<file path="src/rtl/fetch_unit.sv">
// Instruction fetch stage: owns the PC, issues one-at-a-time imem requests and
// buffers returned words in a 2-entry queue feeding the IF/ID register.
module fetch_unit #(
    parameter logic [31:0] RESET_PC = 32'h0000_0000
) (
    input  logic        clk_i,
    input  logic        rst_n_i,
    input  logic        stall_i,
    input  logic        redirect_i,
    input  logic [31:0] redirect_addr_i,
    output logic        imem_req_o,
    output logic [31:0] imem_addr_o,
    input  logic        imem_ack_i,
    input  logic [31:0] imem_data_i,
    output logic        valid_o,
    output logic [31:0] addr_o,
    output logic [31:0] instr_o,
    output logic        flush_o
);

    typedef enum logic [1:0] {IDLE, BUSY, DROP} state_e;

    state_e      state_q, state_d;
    logic [31:0] fetch_pc_q, fetch_pc_d;
    logic [31:0] req_pc_q, req_pc_d;
    logic        head_v_q, head_v_d, tail_v_q, tail_v_d;
    logic [31:0] head_instr_q, head_instr_d, head_addr_q, head_addr_d;
    logic [31:0] tail_instr_q, tail_instr_d, tail_addr_q, tail_addr_d;
    logic        flush_q, flush_d;

    logic        ack;
    logic        pop;
    logic        push;
    logic        still_outstanding;
    logic        do_issue;

    assign ack               = (state_q != IDLE) && imem_ack_i;
    assign pop               = head_v_q && !stall_i;
    assign push              = ack && (state_q == BUSY);
    assign still_outstanding = (state_q != IDLE) && !imem_ack_i;

    always_comb begin
        state_d      = state_q;
        fetch_pc_d   = fetch_pc_q;
        req_pc_d     = req_pc_q;
        head_v_d     = head_v_q;
        head_instr_d = head_instr_q;
        head_addr_d  = head_addr_q;
        tail_v_d     = tail_v_q;
        tail_instr_d = tail_instr_q;
        tail_addr_d  = tail_addr_q;
        flush_d      = 1'b0;
        do_issue     = 1'b0;

        if (redirect_i) begin
            head_v_d     = 1'b0;
            head_instr_d = '0;
            head_addr_d  = '0;
            tail_v_d     = 1'b0;
            tail_instr_d = '0;
            tail_addr_d  = '0;
            fetch_pc_d   = redirect_addr_i;
            flush_d      = 1'b1;
            state_d      = still_outstanding ? DROP : IDLE;
        end else begin
            // Invalid slots are kept at zero so a pop from a single entry
            // leaves a clean bubble on addr_o/instr_o.
            if (pop) begin
                head_v_d     = tail_v_q;
                head_instr_d = tail_instr_q;
                head_addr_d  = tail_addr_q;
                tail_v_d     = 1'b0;
                tail_instr_d = '0;
                tail_addr_d  = '0;
            end
            if (push) begin
                if (!head_v_d) begin
                    head_v_d     = 1'b1;
                    head_instr_d = imem_data_i;
                    head_addr_d  = req_pc_q + 32'd4;
                end else begin
                    tail_v_d     = 1'b1;
                    tail_instr_d = imem_data_i;
                    tail_addr_d  = req_pc_q + 32'd4;
                end
            end

            if (ack) begin
                state_d = IDLE;
            end
            // A completed DROP handshake returns to IDLE; issue resumes next edge.
            do_issue = !still_outstanding && !tail_v_d && (state_q != DROP);
            if (do_issue) begin
                req_pc_d   = fetch_pc_q;
                fetch_pc_d = fetch_pc_q + 32'd4;
                state_d    = BUSY;
            end
        end
    end

    always_ff @(posedge clk_i or negedge rst_n_i) begin
        if (!rst_n_i) begin
            state_q      <= IDLE;
            fetch_pc_q   <= RESET_PC;
            req_pc_q     <= '0;
            head_v_q     <= 1'b0;
            head_instr_q <= '0;
            head_addr_q  <= '0;
            tail_v_q     <= 1'b0;
            tail_instr_q <= '0;
            tail_addr_q  <= '0;
            flush_q      <= 1'b0;
        end else begin
            state_q      <= state_d;
            fetch_pc_q   <= fetch_pc_d;
            req_pc_q     <= req_pc_d;
            head_v_q     <= head_v_d;
            head_instr_q <= head_instr_d;
            head_addr_q  <= head_addr_d;
            tail_v_q     <= tail_v_d;
            tail_instr_q <= tail_instr_d;
            tail_addr_q  <= tail_addr_d;
            flush_q      <= flush_d;
        end
    end

    assign imem_req_o  = (state_q != IDLE);
    assign imem_addr_o = req_pc_q;
    assign valid_o     = head_v_q;
    assign addr_o      = head_addr_q;
    assign instr_o     = head_instr_q;
    assign flush_o     = flush_q;

endmodule

</file>
<file path="config.mk">
export PLATFORM = asap7
export DESIGN_NAME = fetch_unit
export DESIGN_NICKNAME = d
export VERILOG_FILES = /design/src/rtl/fetch_unit.sv
export SDC_FILE = /design/constraint.sdc
export NUM_CORES = 1
export LEC_CHECK = 0
export ABC_AREA = 1
export BUFFER_PORTS_ARGS = -buffer_cell BUFx2_ASAP7_75t_R
export CORE_MARGIN = 1
export CORE_UTILIZATION = 59
export CORNER = WC
export CTS_CLUSTER_SIZE = 14
export DETAILED_ROUTE_END_ITERATION = 10
export PLACE_DENSITY = 0.9
export SYNTH_ARGS = -nofsm -noshare
export SYNTH_HDL_FRONTEND = slang
export SYNTH_SLANG_ARGS = --single-unit
</file>
<file path="constraint.sdc">
# times in ps, capacitances in fF
create_clock -name clk_i -period 462 [get_ports clk_i]
set_input_delay 0 -clock clk_i [delete_from_list [all_inputs] [get_ports clk_i]]
set_output_delay 0 -clock clk_i [all_outputs]
set_load 0.5 [all_outputs]
</file>
Word-level counts from Yosys, hierarchy flattened
Index checks and enable logic that the tools add are counted.
{"block": "totals", "reg_bits": 197, "in_bits": 69, "output_inout_bits": 99}
{"block": "classes", "add_sub_neg": 2, "n_eq_ne": 2, "muxes": 32, "bitwise": 1, "reduce_logical": 14}
{"cell": "2-to-1 mux 32 bit", "count": 18}
{"cell": "adder 32 x 3 -> 32 bit, second input constant", "count": 2}
{"cell": "2-to-1 mux 1 bit", "count": 10}
{"cell": "2-to-1 mux 2 bit", "count": 4}
{"cell": "logical AND 1 bit", "count": 6}
{"cell": "logical NOT 1 bit", "count": 4}
{"cell": "nonzero test 2 bit", "count": 2}
{"cell": "nonzero test 3 bit", "count": 1}
{"cell": "== test 2 x 1 -> 1 bit, second input constant", "count": 1}
{"cell": "inequality test 2 bit, second input constant", "count": 1}
{"cell": "AND reduction 2 bit", "count": 1}
{"cell": "NOT 1 bit", "count": 1}

Logic depth before layout (Yosys ltp)
Gate-level depths: netlist of the first run.
{"block": "logic_depth", "depth_word": 12, "mapped_depth": 10, "depth_no_buf": 9}

Worst setup path before layout of the first run
Ideal clock, no wire load.
{"block": "synth_path", "kind": "flip-flop to flip-flop", "from": "register head_v_q (netlist: valid_o)", "to": "register head_instr_q[29] (netlist: instr_o[29])", "setup_time_ps": 34.4, "t_arrival_ps": 402.6, "required_ps": 427.6, "slack_ps": 25.0, "path_stages_with_launch": 8, "path_buffers": 1, "synth_period_minus_slack_ps": 437.0, "cell_sequence": "DFFASRHQNx1 INVx1 OA21x2 NOR2x1 INVx2 BUFx2 OA21x2 OA21x2"}
{"block": "synth_between", "elab_chain_len": 6}
{"element": "start, declared", "line": "26", "source": "logic head_v_q, head_v_d, tail_v_q, tail_v_d;"}
{"element": "start signal, assigned", "line": "117", "source": "head_v_q <= head_v_d;"}
{"element": "logical AND 1 bit", "line": "38", "source": "assign pop = head_v_q && !stall_i;"}
{"element": "2-to-1 mux 1 bit", "line": "68", "source": "if (pop) begin"}
{"element": "2-to-1 mux 1 bit", "line": "55", "source": "if (redirect_i) begin"}
{"element": "2-to-1 mux 32 bit", "line": "77", "source": "if (!head_v_d) begin"}
{"element": "2-to-1 mux 32 bit *", "line": "76", "source": "if (push) begin"}
{"element": "2-to-1 mux 32 bit *", "line": "55"}
{"element": "net head_instr_d[29]", "line": "27", "source": "logic [31:0] head_instr_q, head_instr_d, head_addr_q, head_addr_d;"}
{"element": "end signal, assigned", "line": "118", "source": "head_instr_q <= head_instr_d;"}
{"element": "end, declared", "line": "27"}
Mark *: on every way through the listed nets, which the timed path passes. The rest lies on a longest branch. The select of a mux whose other input is x is not followed.
A chain may end at the register's enable or synchronous reset.

Worst setup path after layout of the first run
{"block": "layout_path", "from": "register head_v_q (netlist: valid_o)", "to": "register fetch_pc_q[15]"}
{"block": "layout_between", "elab_chain_len": 10}
{"element": "logical AND 1 bit", "line": "38"}
{"element": "2-to-1 mux 1 bit", "line": "68"}
{"element": "2-to-1 mux 1 bit", "line": "55"}
{"element": "2-to-1 mux 1 bit", "line": "77"}
{"element": "2-to-1 mux 1 bit *", "line": "76"}
{"element": "2-to-1 mux 1 bit *", "line": "55"}
{"element": "logical NOT 1 bit *", "line": "92", "source": "do_issue = !still_outstanding && !tail_v_d && (state_q != DROP);"}
{"element": "logical AND 1 bit * (2 in series)", "line": "92"}
{"element": "nonzero test 2 bit (no source line) *"}
{"element": "end signal, assigned", "line": "115", "source": "fetch_pc_q <= fetch_pc_d;"}
{"element": "end, declared", "line": "24", "source": "logic [31:0] fetch_pc_q, fetch_pc_d;"}
Every way passes the cells marked *; elsewhere a longest branch is shown, timed or not. The select of a mux whose other input is x is not followed.

==> results of run 1 <==
## per-stage QoR
stage	worst slack [ps]	hold WS, ps	total power, mW	area [um^2]
after floorplan	25.0	-28.2	0.668	183
after global placement	8.85	21.4	0.762	193
after detailed placement	-1.81	20.0	0.768	193
after CTS	2.07	0.175	1.10	220
after global routing	-9.94	0.436	1.16	222
final	-2.50	2.77	1.13	222
## layout make-up
cell class | count | share of cell area
well taps | 126 | 0.0165
repair buffers | 513 | 0.178
inverters | 188 | 0.0383
flip-flops and latches | 197 | 0.336
multi-input cells | 795 | 0.367
clock inverters | 13 | 0.00893
clock buffers | 19 | 0.0169
tie cells | 197 | 0.0388
## how the worst max path moves through the flow
| stage | startpoint | end | cells after the start |
|---|---|---|---|
| after CTS | state_q[0] | fetch_pc_q[29] | 9 |
| after global placement | valid_o | addr_o[8] | 6 |
| final | valid_o | fetch_pc_q[15] | 7 |
| after detailed placement | valid_o | addr_o[6] | 6 |
| after global routing | state_q[1] | fetch_pc_q[15] | 8 |
| after floorplan | valid_o | instr_o[29] | 7 |
## placed cells by master, fill, tap and decap left out, types with 6 or more instances in the layout
master,n
AOI22x1_ASAP7_75t_R,12
BUFx10_ASAP7_75t_R,19
INVx1_ASAP7_75t_R,177
BUFx3_ASAP7_75t_R,8
AO21x2_ASAP7_75t_R,21
DFFASRHQNx1_ASAP7_75t_R,197
NAND3x1_ASAP7_75t_R,15
OA21x2_ASAP7_75t_R,110
INVx2_ASAP7_75t_R,6
TIEHIx1_ASAP7_75t_R,197
AND2x2_ASAP7_75t_R,24
NOR2x2_ASAP7_75t_R,7
BUFx2_ASAP7_75t_R,482
BUFx6f_ASAP7_75t_R,10
OR3x1_ASAP7_75t_R,13
AO21x1_ASAP7_75t_R,168
OAI21x1_ASAP7_75t_R,52
OR2x2_ASAP7_75t_R,6
NOR2x1_ASAP7_75t_R,129
OA211x2_ASAP7_75t_R,48
NAND2x1_ASAP7_75t_R,71
AND3x1_ASAP7_75t_R,23
AOI21x1_ASAP7_75t_R,43
INVx3_ASAP7_75t_R,6
XOR2x2_ASAP7_75t_R,29
## tightest hold or removal path: cells and delay by family
family   cells  cell delay, ps
buf+inv      6             179
## registers in the layout (all words and copies together) (netlist names)
name and cells:
tail_instr_q 32, valid_o 1, instr_o 32, imem_addr_o 32, tail_addr_q 32, flush_o 1, addr_o 32, state_q 2
tail_v_q 1, fetch_pc_q 32
## cell families (layout without fill, tap and decap cells)
family	count (synthesis)	count (layout)	share of synthesized area
xor+xnor	31	31	0.0286
flops	197	197	0.429
other cells	1	197	0.000251
compound gates	465	465	0.277
buf+inv	314	733	0.103
simple gates	299	299	0.162
## power breakdown
part	internal [mW]	total (mW)	switching, mW
Sequential	0.343	0.394	0.0514
Clock	0.147	0.307	0.159
Combinational	0.207	0.426	0.217
## per-layer routing
layer	track usage	part of all wire	up-vias
M1	-	-	5226
M2	0.309	0.29	7619
M6	0	0	0
M3	0.306	0.53	1407
M5	0.0376	0.035	0
M4	0.0299	0.14	164
M7	0	0	-
## timing repair
item,CTS,global route
pin swaps,0,4
hold buffers,287,1
endpoints found under the hold margin,311,1
setup buffers,0,15
setup endpoints to repair,19,106
==> results list, run 1 <==
- Time the final worst path needs with I/O delays and setup: 465 ps
- Fill cells in the final layout number 1096.
- Synthesis inferred 197 register bits.
- The number of buffers and inverters on the critical path is 1.
- Broken down by cell family, the worst path's largest delay share belongs to compound AO/OA/AOI/OAI gates.
- In the final layout, the share of cells above drive strength 1 is 0.421.
- Detailed Route WL: ~4.3 mm
- Die width: 19.2 um
* Violations in the final reports: negative setup slack
* Wire length of the first global-routing pass: 6.69 mm
- Layout Cells excl Fill: 2048
* Setup-violating endpoint count in the final report: 2
- Core Area: 291 um^2
- Number of max-cap violations: 0
- For this run, the slowest stage of the critical path takes 120 ps.
- Relative to the synthesized area, the layout overhead comes to 27.7%.
* Vias post-DR: 14400
- DFFASRHQNx1_ASAP7_75t_R takes more of the synthesized area than any other cell.
- The congestion estimate from routability-driven global placement came to about 0.56.
- Dividing the detail-routed wire length by the instance count gives 2.10 um.
* Max-slew violations: 0
* Remaining number of nets flagged by the antenna check after routing: 0
* Leading post-synthesis cells by cell area: DFFASRHQNx1_ASAP7_75t_R, AO21x1_ASAP7_75t_R, NOR2x1_ASAP7_75t_R
* HPWL reported at the end of detailed placement: about 2.5 mm
- R2R Path Start: valid_o
- Most instantiated library cell after synthesis: DFFASRHQNx1_ASAP7_75t_R
* Unique masters post-synth: 34
* Reg clk slew, reported paths: 30 ps
* Max Clock Skew: 10.5 ps
- Across every metal layer, demand over resource in global routing totals 0.140.
- Reg-to-reg slack, setup: -3 ps
- CTS Buf Count: 17
- The worst register-to-register path ends at fetch_pc_q[15].
- For this design the ratio of total power to cell area is 5070 nW/um^2.
- After global routing the overflow that remains totals 0.
* Die area: 368 um^2
- Final Hold Viols: 0
- Critical path launch point type: flip-flop
* Starting Density: 0.598
- Share of the cycle needed by the critical path after routing: 1.01
- Root Buffer Master: BUFx4_ASAP7_75t_R
- Once layout is complete, the utilization of the core stands at 0.763.
- In the final layout, the multi-input gates occupy 81.5 um^2.
- The cell area that synthesis handed to floorplanning was 174 um^2.
* Register Area: roughly 75 um^2
- The first routing iteration left roughly 400 violations.
- Data arrives at the worst endpoint at about 550 ps.
- The cell that appears most often on the critical path is OAI21x1_ASAP7_75t_R.
- In this run the worst path has a maximum fanout of 7.
- H-tree depth: 4
- Worst path slowest cell: DFFASRHQNx1_ASAP7_75t_R
- TritonCTS built the clock tree.
- Result of the run: finished, violations left
* Sequence of cells on the critical path: AO21x2 > OAI21x1 > NOR2x2 > BUFx2 > NAND2x1 > XNOR2x2 > OAI21x1
- Synth top area share: 0.429
* M4 wire length: about 600 um
* Maximum number of pins on one net before global-route repair: 73
- Syn avg cell area: 0.133 um^2
- Type of the setup path with the least slack: flip-flop to flip-flop
- For this run, the detailed router's first-pass iteration total came to 7.
- Ant diodes: 0
- The number of global-route vias before repair came to 13300.
* Number of standard-cell rows in the floorplan: 63
- Synth warn: 1
- In this run the tightest slew margin relative to its limit is 0.0978.
- Share of synthesized registers carrying an async set or reset: 1.00
- Achievable frequency: 2150 MHz
* Worst setup EP type: flip-flop
- Syn Inst Count: 1307
- Sequential fraction of the synthesis area: 0.429
- For this design the static power due to leakage is approximately 2400 nW.
* Post-route DRC violation count: 0
* Commonest register cell after synthesis: DFFASRHQNx1_ASAP7_75t_R
- For the worst setup path, the data required time is roughly 550 ps.
* Detail Route M3 WL: 2.30 mm
- Sum of routed wire segments on M2: 1.26 mm
* Clock latency at the later pin of the worst-skew pair: ~130 ps
* Boundary pin count: 168
- After detailed routing, the number of vias per cell comes to 7.04.
- Cell Count Post-Placement: 1713
- Maximum ir drop on the vdd rail: 2.79 mV
- Layout Nets: 1978
- For the pin with the worst max-slew slack, the measured transition is 289 ps.
- Setup repair after global routing could not meet its margin everywhere.
- Adding up every negative setup slack in the final design gives -2.85 ps.
- Final critical-path setup slack: -2.50 ps
* Buffer depth of the longest clock path: 2
- Clock tree synthesis found a total of 197 sinks.
- Worst min-delay path class: primary input to async pin
* Number of cells on the worst reg-to-reg path: 7
* Y dimension of the die: 19.2 um
* Number of I/O port buffers: 167
- Synth top cells by count: DFFASRHQNx1_ASAP7_75t_R, INVx1_ASAP7_75t_R, AO21x1_ASAP7_75t_R, NOR2x1_ASAP7_75t_R, OA21x2_ASAP7_75t_R
No activity file was read; power rests on OpenSTA's default activity.
==> run 2: changes to the inputs <==
--- a/config.mk
+++ b/config.mk
@@ -13,6 +13,7 @@
 export CTS_CLUSTER_SIZE = 14
 export DETAILED_ROUTE_END_ITERATION = 10
 export PLACE_DENSITY = 0.9
+export REMOVE_ABC_BUFFERS = 1
 export SYNTH_ARGS = -nofsm -noshare
 export SYNTH_HDL_FRONTEND = slang
 export SYNTH_SLANG_ARGS = --single-unit
==> run 2 against run 1 <==
The run now ends clean. Design area decreased by 0.20%. Cell count about the same. Maximum frequency increased by 1.7%. Power decreased by 1.3%. Non-clock buffer count decreased by 1. Clock-buffer cell count increased by 2. Critical path depth increased by 1. Register-to-register slack improved by 8 ps. Sequential cell count unchanged. First-iteration DRC count increased by 11%. Global-route usage decreased by 0.16 points.
==> results list, run 2 (synthesis results as in run 1) <==
- Max-slew violations: 0
- In this run the worst setup path begins at valid_o.
- The first routing iteration left 441 violations.
- For the worst setup path, the data required time is approximately 560 ps.
* Reg clk slew, reported paths: just under 30 ps
* Detailed Route WL: between 4 and 5 mm
- R2R Path Start: valid_o
- Of the cells placed in the final design, the portion with a size suffix greater than 1 is 0.419.
- The worst hold path belongs to the class primary input to flip-flop.
- Number of cells on the worst reg-to-reg path: 8
- IR analysis of the VDD net gives a maximum drop of between 2 and 3 mV.
* Setup-violating endpoint count in the final report: 0
* Maximum number of pins on one net before global-route repair: 83
- The H-tree was split into 4 levels.
- Register Area: 74.7 um^2
- Clock latency at the later pin of the worst-skew pair: 131 ps
* Boundary pin count: 168
- Count of fill cells added during filler insertion: 1237
- Layout Cells excl Fill: just over 2000
* Reg-to-reg slack, setup: 5 ps
- HPWL reported at the end of detailed placement: 2.55 mm
* Leak: 2380 nW
* Worst setup EP type: flip-flop
- Measured along the x axis, the die boundary spans 19.2 um.
- TritonCTS clock tree: done
* Headroom to the max-slew limit: 0.192
* Vias post-DR: 14200
- Capture instance of the worst register-to-register path: fetch_pc_q[3]
- Across the routed clock network, the largest skew measured is 10.3 ps.
* Post-route DRC violation count: 0
- The die covers 368 um^2.
- Ant diodes: 0
- Time the final worst path needs with I/O delays and setup: 457 ps
- Wire length of the first global-routing pass: between 6 and 7 mm
- Vias in the first global route: around 13000
* WP data arrival: 553 ps
- Remaining number of nets flagged by the antenna check after routing: 0
* Leading cell type in the layout, fill and taps excluded: BUFx2_ASAP7_75t_R
- Following the worst setup path forward leads to its endpoint at fetch_pc_q[3].
- Slew of the pin with the lowest slew margin: 258 ps
* CTS Buf Count: 17
- Total chip power: 1.11 mW
- For this configuration, the core starts out at a cell density of 0.598.
- The net count of the finished layout is 1977.
- Buffers placed on the I/O ports in this run total between 150 and 200.
- No sink is reached through more buffers than the 2 on the longest clock path.
- Pwr dens: 5020 nW/um^2
- The cell sitting at the root of the clock tree is a BUFx4_ASAP7_75t_R.
- The final hold violation count came to 0.
- CTS saw slightly below 200 sinks.
- Achievable frequency: 2190 MHz
- Share of the cycle needed by the critical path after routing: 0.989
* Placer congestion estimate: 0.579
- Of all nets on the critical path, the largest fanout is 7.
- Area overhead of the layout relative to synthesis: 27.4%
- In the routed layout, each cell is associated on average with a via count of about 7.
* Cell Count Post-Placement: 1722
- Most frequent cells in the layout: BUFx2_ASAP7_75t_R, DFFASRHQNx1_ASAP7_75t_R, TIEHIx1_ASAP7_75t_R
- Avg WL per Cell: between 2 and 2.5 um
- Number of max-cap violations: 0
- Number of standard-cell rows in the floorplan: 63
- The run finished with clean final reports.
- First drt pass iteration count: 4
* Y dimension of the die: about 19 um
- Combined area of the multi-input logic cells: just over 80 um^2
- Type of the setup path with the least slack: flip-flop to flip-flop
- Total GRT Usage: 0.138
- The region available for standard cell placement spans 291 um^2.
- Post-route worst hold slack: 4.67 ps
- The total overflow left after global routing is 0.
- Critical path launch point type: flip-flop
* Hold path startpoint: redirect_addr_i[17]
-- run 2: worst min-delay path by stage --
stage	to	slack, ps	cells past startpoint
6_report	fetch_pc_q[17]	5	7
3_3_place_gp	fetch_pc_q[14]	30	3
5_1_grt	fetch_pc_q[17]	0.7	7
3_5_place_dp	fetch_pc_q[14]	32	3
2_1_floorplan	addr_o[0]	-28	0
4_1_cts	fetch_pc_q[17]	0.2	7
-- run 2: final cells by class --
cell class,instances,share of cell area
timing repair buffer,512,0.177
tie,197,0.0389
clock buffer,21,0.0180
multi-input combinational,795,0.367
sequential,197,0.337
clock inverter,11,0.00769
inverter,188,0.0382
tap,126,0.0166
-- run 2: report_power, final --
part	internal [mW]	switching (mW)	total, mW
clock	0.151	0.153	0.304
combinational	0.202	0.212	0.416
sequential	0.343	0.0500	0.393
-- run 2: metrics by stage --
| step | worst slack (ps) | setup TNS (ps) | cell area, um^2 | util |
|---|---|---|---|---|
| floorplan | -559 | -80098 | 173 | - |
| global placement | 19.1 | 0 | 194 | 0.667 |
| detailed placement | 13.0 | 0 | 194 | 0.667 |
| CTS | 6.20 | 0 | 221 | 0.759 |
| global route | -3.24 | -7.29 | 222 | 0.761 |
| finish | 5.09 | 0 | 222 | 0.761 |
-- run 2: repair_timing --
item	CTS	global route
endpoints found under the hold margin	280	1
setup buffers	0	5
hold buffers	287	1
endpoints found under the setup margin	0	56
-- run 2: worst max-delay path: stages (launching register included) --
cell	delay, ps
DFFASRHQNx1_ASAP7_75t_R	120
AO21x2_ASAP7_75t_R	67
OAI21x1_ASAP7_75t_R	40
OAI21x1_ASAP7_75t_R	45
BUFx6f_ASAP7_75t_R	44
BUFx2_ASAP7_75t_R	37
OAI21x1_ASAP7_75t_R	19
BUFx2_ASAP7_75t_R	28
AO21x1_ASAP7_75t_R	23
-- run 2: per-layer routing --
layer  vias up  GRT usage  part of all wire  wire length [um]
M1        5224          -                 -                 -
M7           -          0                 0                 0
M4         124     0.0326              0.15               610
M6           0          0           0.00024                 1
M2        7609      0.300              0.30              1250
M5           4     0.0270             0.024                99
M3        1260      0.312              0.53              2240
==> run 3: changes to the inputs <==
--- a/config.mk
+++ b/config.mk
@@ -14,6 +14,7 @@
 export DETAILED_ROUTE_END_ITERATION = 10
 export PLACE_DENSITY = 0.9
 export REMOVE_ABC_BUFFERS = 1
+export SETUP_SLACK_MARGIN = 20.0
 export SYNTH_ARGS = -nofsm -noshare
 export SYNTH_HDL_FRONTEND = slang
 export SYNTH_SLANG_ARGS = --single-unit
==> run 3 against run 2 <==
Sequential power about the same. Clock-buffer cell count did not move. Core utilization rose by 0.61 points. Critical path type unchanged. Largest power group unchanged.
==> results list, run 3 (synthesis results as in run 1) <==
* Clock share of power: 0.272
- HPWL reported at the end of detailed placement: 2.55 mm
- Vias per inst: 7.02
- Maximum ir drop on the vdd rail: 2.86 mV
- Data on the critical path arrives at its endpoint at 540 ps.
- Leading cell type in the layout, fill and taps excluded: BUFx2_ASAP7_75t_R
- During I/O placement, the number of pins put on the boundary was 168.
* Time the final worst path needs with I/O delays and setup: 444 ps
* Reg clk slew, reported paths: roughly 31 ps
* Final Hold Viols: 0
* CTS Buf Count: 17
- Layout Nets: 1995
- Die area: around 370 um^2
- Of the total power, the share spent switching nets is 0.375.
- STA classifies the critical path startpoint as a flip-flop.
- M4 wire length: 620 um
- After detailed routing, the average wire length per cell comes to 2.10 um.
- Across every metal layer, demand over resource in global routing totals 0.140.
* Critical-path maximum fanout: 5
- For this block, wires on M2 add up to about 1.3 mm.
- RSZ-0062 raised after global routing: yes
- Number of max-cap violations: 0
* Count of fill cells added during filler insertion: 1208
* Remaining number of nets flagged by the antenna check after routing: 0
* Relative contribution of combinational cells to total power: 0.381
* Combined area of the multi-input logic cells: slightly above 80 um^2
- Starting Density: 0.598
* Register Area: 74.7 um^2
- Root Buffer Master: BUFx4_ASAP7_75t_R
- Internal power comes to 0.701 mW.
- Entering global routing, the biggest net connects 83 pins.
- Area overhead of the layout relative to synthesis: 28.4%
- Violation count after the first detailed-routing iteration: roughly 480
* Wire length of the first global-routing pass: 6.68 mm
- Timing analysis after detailed placement gives a worst setup slack of 13.0 ps.
- Remaining Overflow, GRT: 0
- Headroom to the max-slew limit: 0.215
- Placer congestion estimate: 0.579
- After detailed routing, the number of remaining DRC violations is 0.
- In this run the standard cell core region covers approximately 290 um^2.
* First drt pass iteration count: 4
* Power dissipated by switching net loads: ~0.42 mW
- Endpoint required time on the critical path: 558 ps
- The flow ran to the end, and the final reports show no timing, DRC or antenna violations.
- In the detailed route, the total length drawn on M3 is 2.32 mm.
* Slew of the pin with the lowest slew margin: between 200 and 300 ps
* Clock sinks: 197
* TritonCTS clock tree: done
- Most frequent cells in the layout: BUFx2_ASAP7_75t_R, DFFASRHQNx1_ASAP7_75t_R, TIEHIx1_ASAP7_75t_R
- Fraction of final layout cells with drive strength greater than 1: 0.427
- Worst min-delay path class: primary input to flip-flop
* Sequential fraction of design power: 0.347
- The H-tree was split into 4 levels.
- Worst setup EP type: flip-flop
- Number of standard-cell rows in the floorplan: 63
- Max-slew violations: 0
* Type of the setup path with the least slack: flip-flop to flip-flop
- Buffer depth of the longest clock path: 2
- Share of the cycle needed by the critical path after routing: 0.961
- At the end of the flow the core is filled with cells to 0.767.
- Final critical-path setup slack: 18.2 ps
- Clock latency at the later pin of the worst-skew pair: 131 ps
- For this design the ratio of total power to cell area is 5040 nW/um^2.
- Setup violations remaining at the end of the flow were counted as 0.
- Leak: 2370 nW
- Max Clock Skew: 11.1 ps
- The floorplan step set the die height to 19.2 um.
- Vias in the first global route: 13300
- Measured along the x axis, the die boundary spans 19.2 um.
* R2R Path Start: fetch_pc_q[2]
* Startpoint of the worst setup timing path: fetch_pc_q[2]
* Hold path startpoint: redirect_addr_i[17]
- Timing would allow up to 2250 MHz.
- After detailed routing, the total wire length is 4.33 mm.
* Number of I/O port buffers: about 170
- The detailed router placed 14500 vias in this run.
- The repair_antennas step left the layout with diodes totalling 0.
run 3: cell types whose count changed in the layout (fill, tap and decap cells not counted):
cell / before / now
BUFx3_ASAP7_75t_R: 7 / 10
NOR2x2_ASAP7_75t_R: 5 / 7
INVx1_ASAP7_75t_R: 178 / 177
NOR2x1_ASAP7_75t_R: 131 / 129
BUFx5_ASAP7_75t_R: 4 / 3
BUFx8_ASAP7_75t_R: 4 / 5
BUFx2_ASAP7_75t_R: 481 / 495
NAND3x2_ASAP7_75t_R: 1 / 2
NAND2x2_ASAP7_75t_R: 5 / 6
NAND3x1_ASAP7_75t_R: 15 / 14
INVx3_ASAP7_75t_R: 4 / 5
run 3: metal layers:
metal	vias to the layer above	GRT usage	part of all wire
M5	2	0.0270	0.027
M7	-	0	0
M6	0	0	0
M4	146	0.0351	0.14
M1	5260	-	-
M2	7755	0.303	0.29
M3	1342	0.314	0.54
run 3: final cells by class:
type                       instances  area share
clock inverter                    11     0.00763
tap                              126      0.0164
clock buffer                      21      0.0179
timing repair buffer             529       0.181
multi-input combinational        796       0.366
tie                              197      0.0386
sequential                       197       0.334
inverter                         188      0.0380
run 3: stage by stage:
step                      hold slack, ps  TNS, ps  std cells  total power [mW]  instance area, um^2
after CTS                         0.0665        0       2035              1.10                  221
after floorplan                    -28.2   -80098       1377             0.659                  173
after global routing              -0.129        0       2065              1.16                  223
after global placement              30.0        0       1722             0.764                  194
after detailed placement            31.9        0       1722             0.770                  194
final                               2.78        0       2065              1.13                  223
run 3: worst paths after layout:
check	slack, ps	cells after the start	end
max in group asynchronous	291	7	tail_instr_q[16]
max reg2reg	18	9	fetch_pc_q[12]
min	3	7	fetch_pc_q[17]
min reg2reg	108	2	tail_addr_q[10]
max	18	9	fetch_pc_q[12]
min in group asynchronous	5	6	addr_o[28]
run 3: power by group through the flow:
stage               logic (mW)  clock network (mW)  registers [mW]
finish                   0.429               0.306           0.391
global route             0.448               0.316           0.393
CTS                      0.406               0.303           0.392
detailed placement       0.371                   0           0.399
global placement         0.367                   0           0.397
floorplan                0.262                   0           0.397
run 3: what timing repair did:
action / in CTS / in global routing
gates cloned: 0 / 2
hold buffers: 280 / 6
endpoints found under the hold margin: 280 / 6
setup endpoints to repair: 19 / 113
setup buffers: 1 / 22
pin swaps: 0 / 5
run 3: critical path, stage by stage, from the launching register on:
cell	delay [ps]
DFFASRHQNx1_ASAP7_75t_R	101
NOR2x2_ASAP7_75t_R	36
NAND2x2_ASAP7_75t_R	38
NOR2x2_ASAP7_75t_R	37
BUFx2_ASAP7_75t_R	41
NAND2x1_ASAP7_75t_R	34
INVx1_ASAP7_75t_R	33
NAND2x1_ASAP7_75t_R	28
XOR2x2_ASAP7_75t_R	45
AOI21x1_ASAP7_75t_R	18
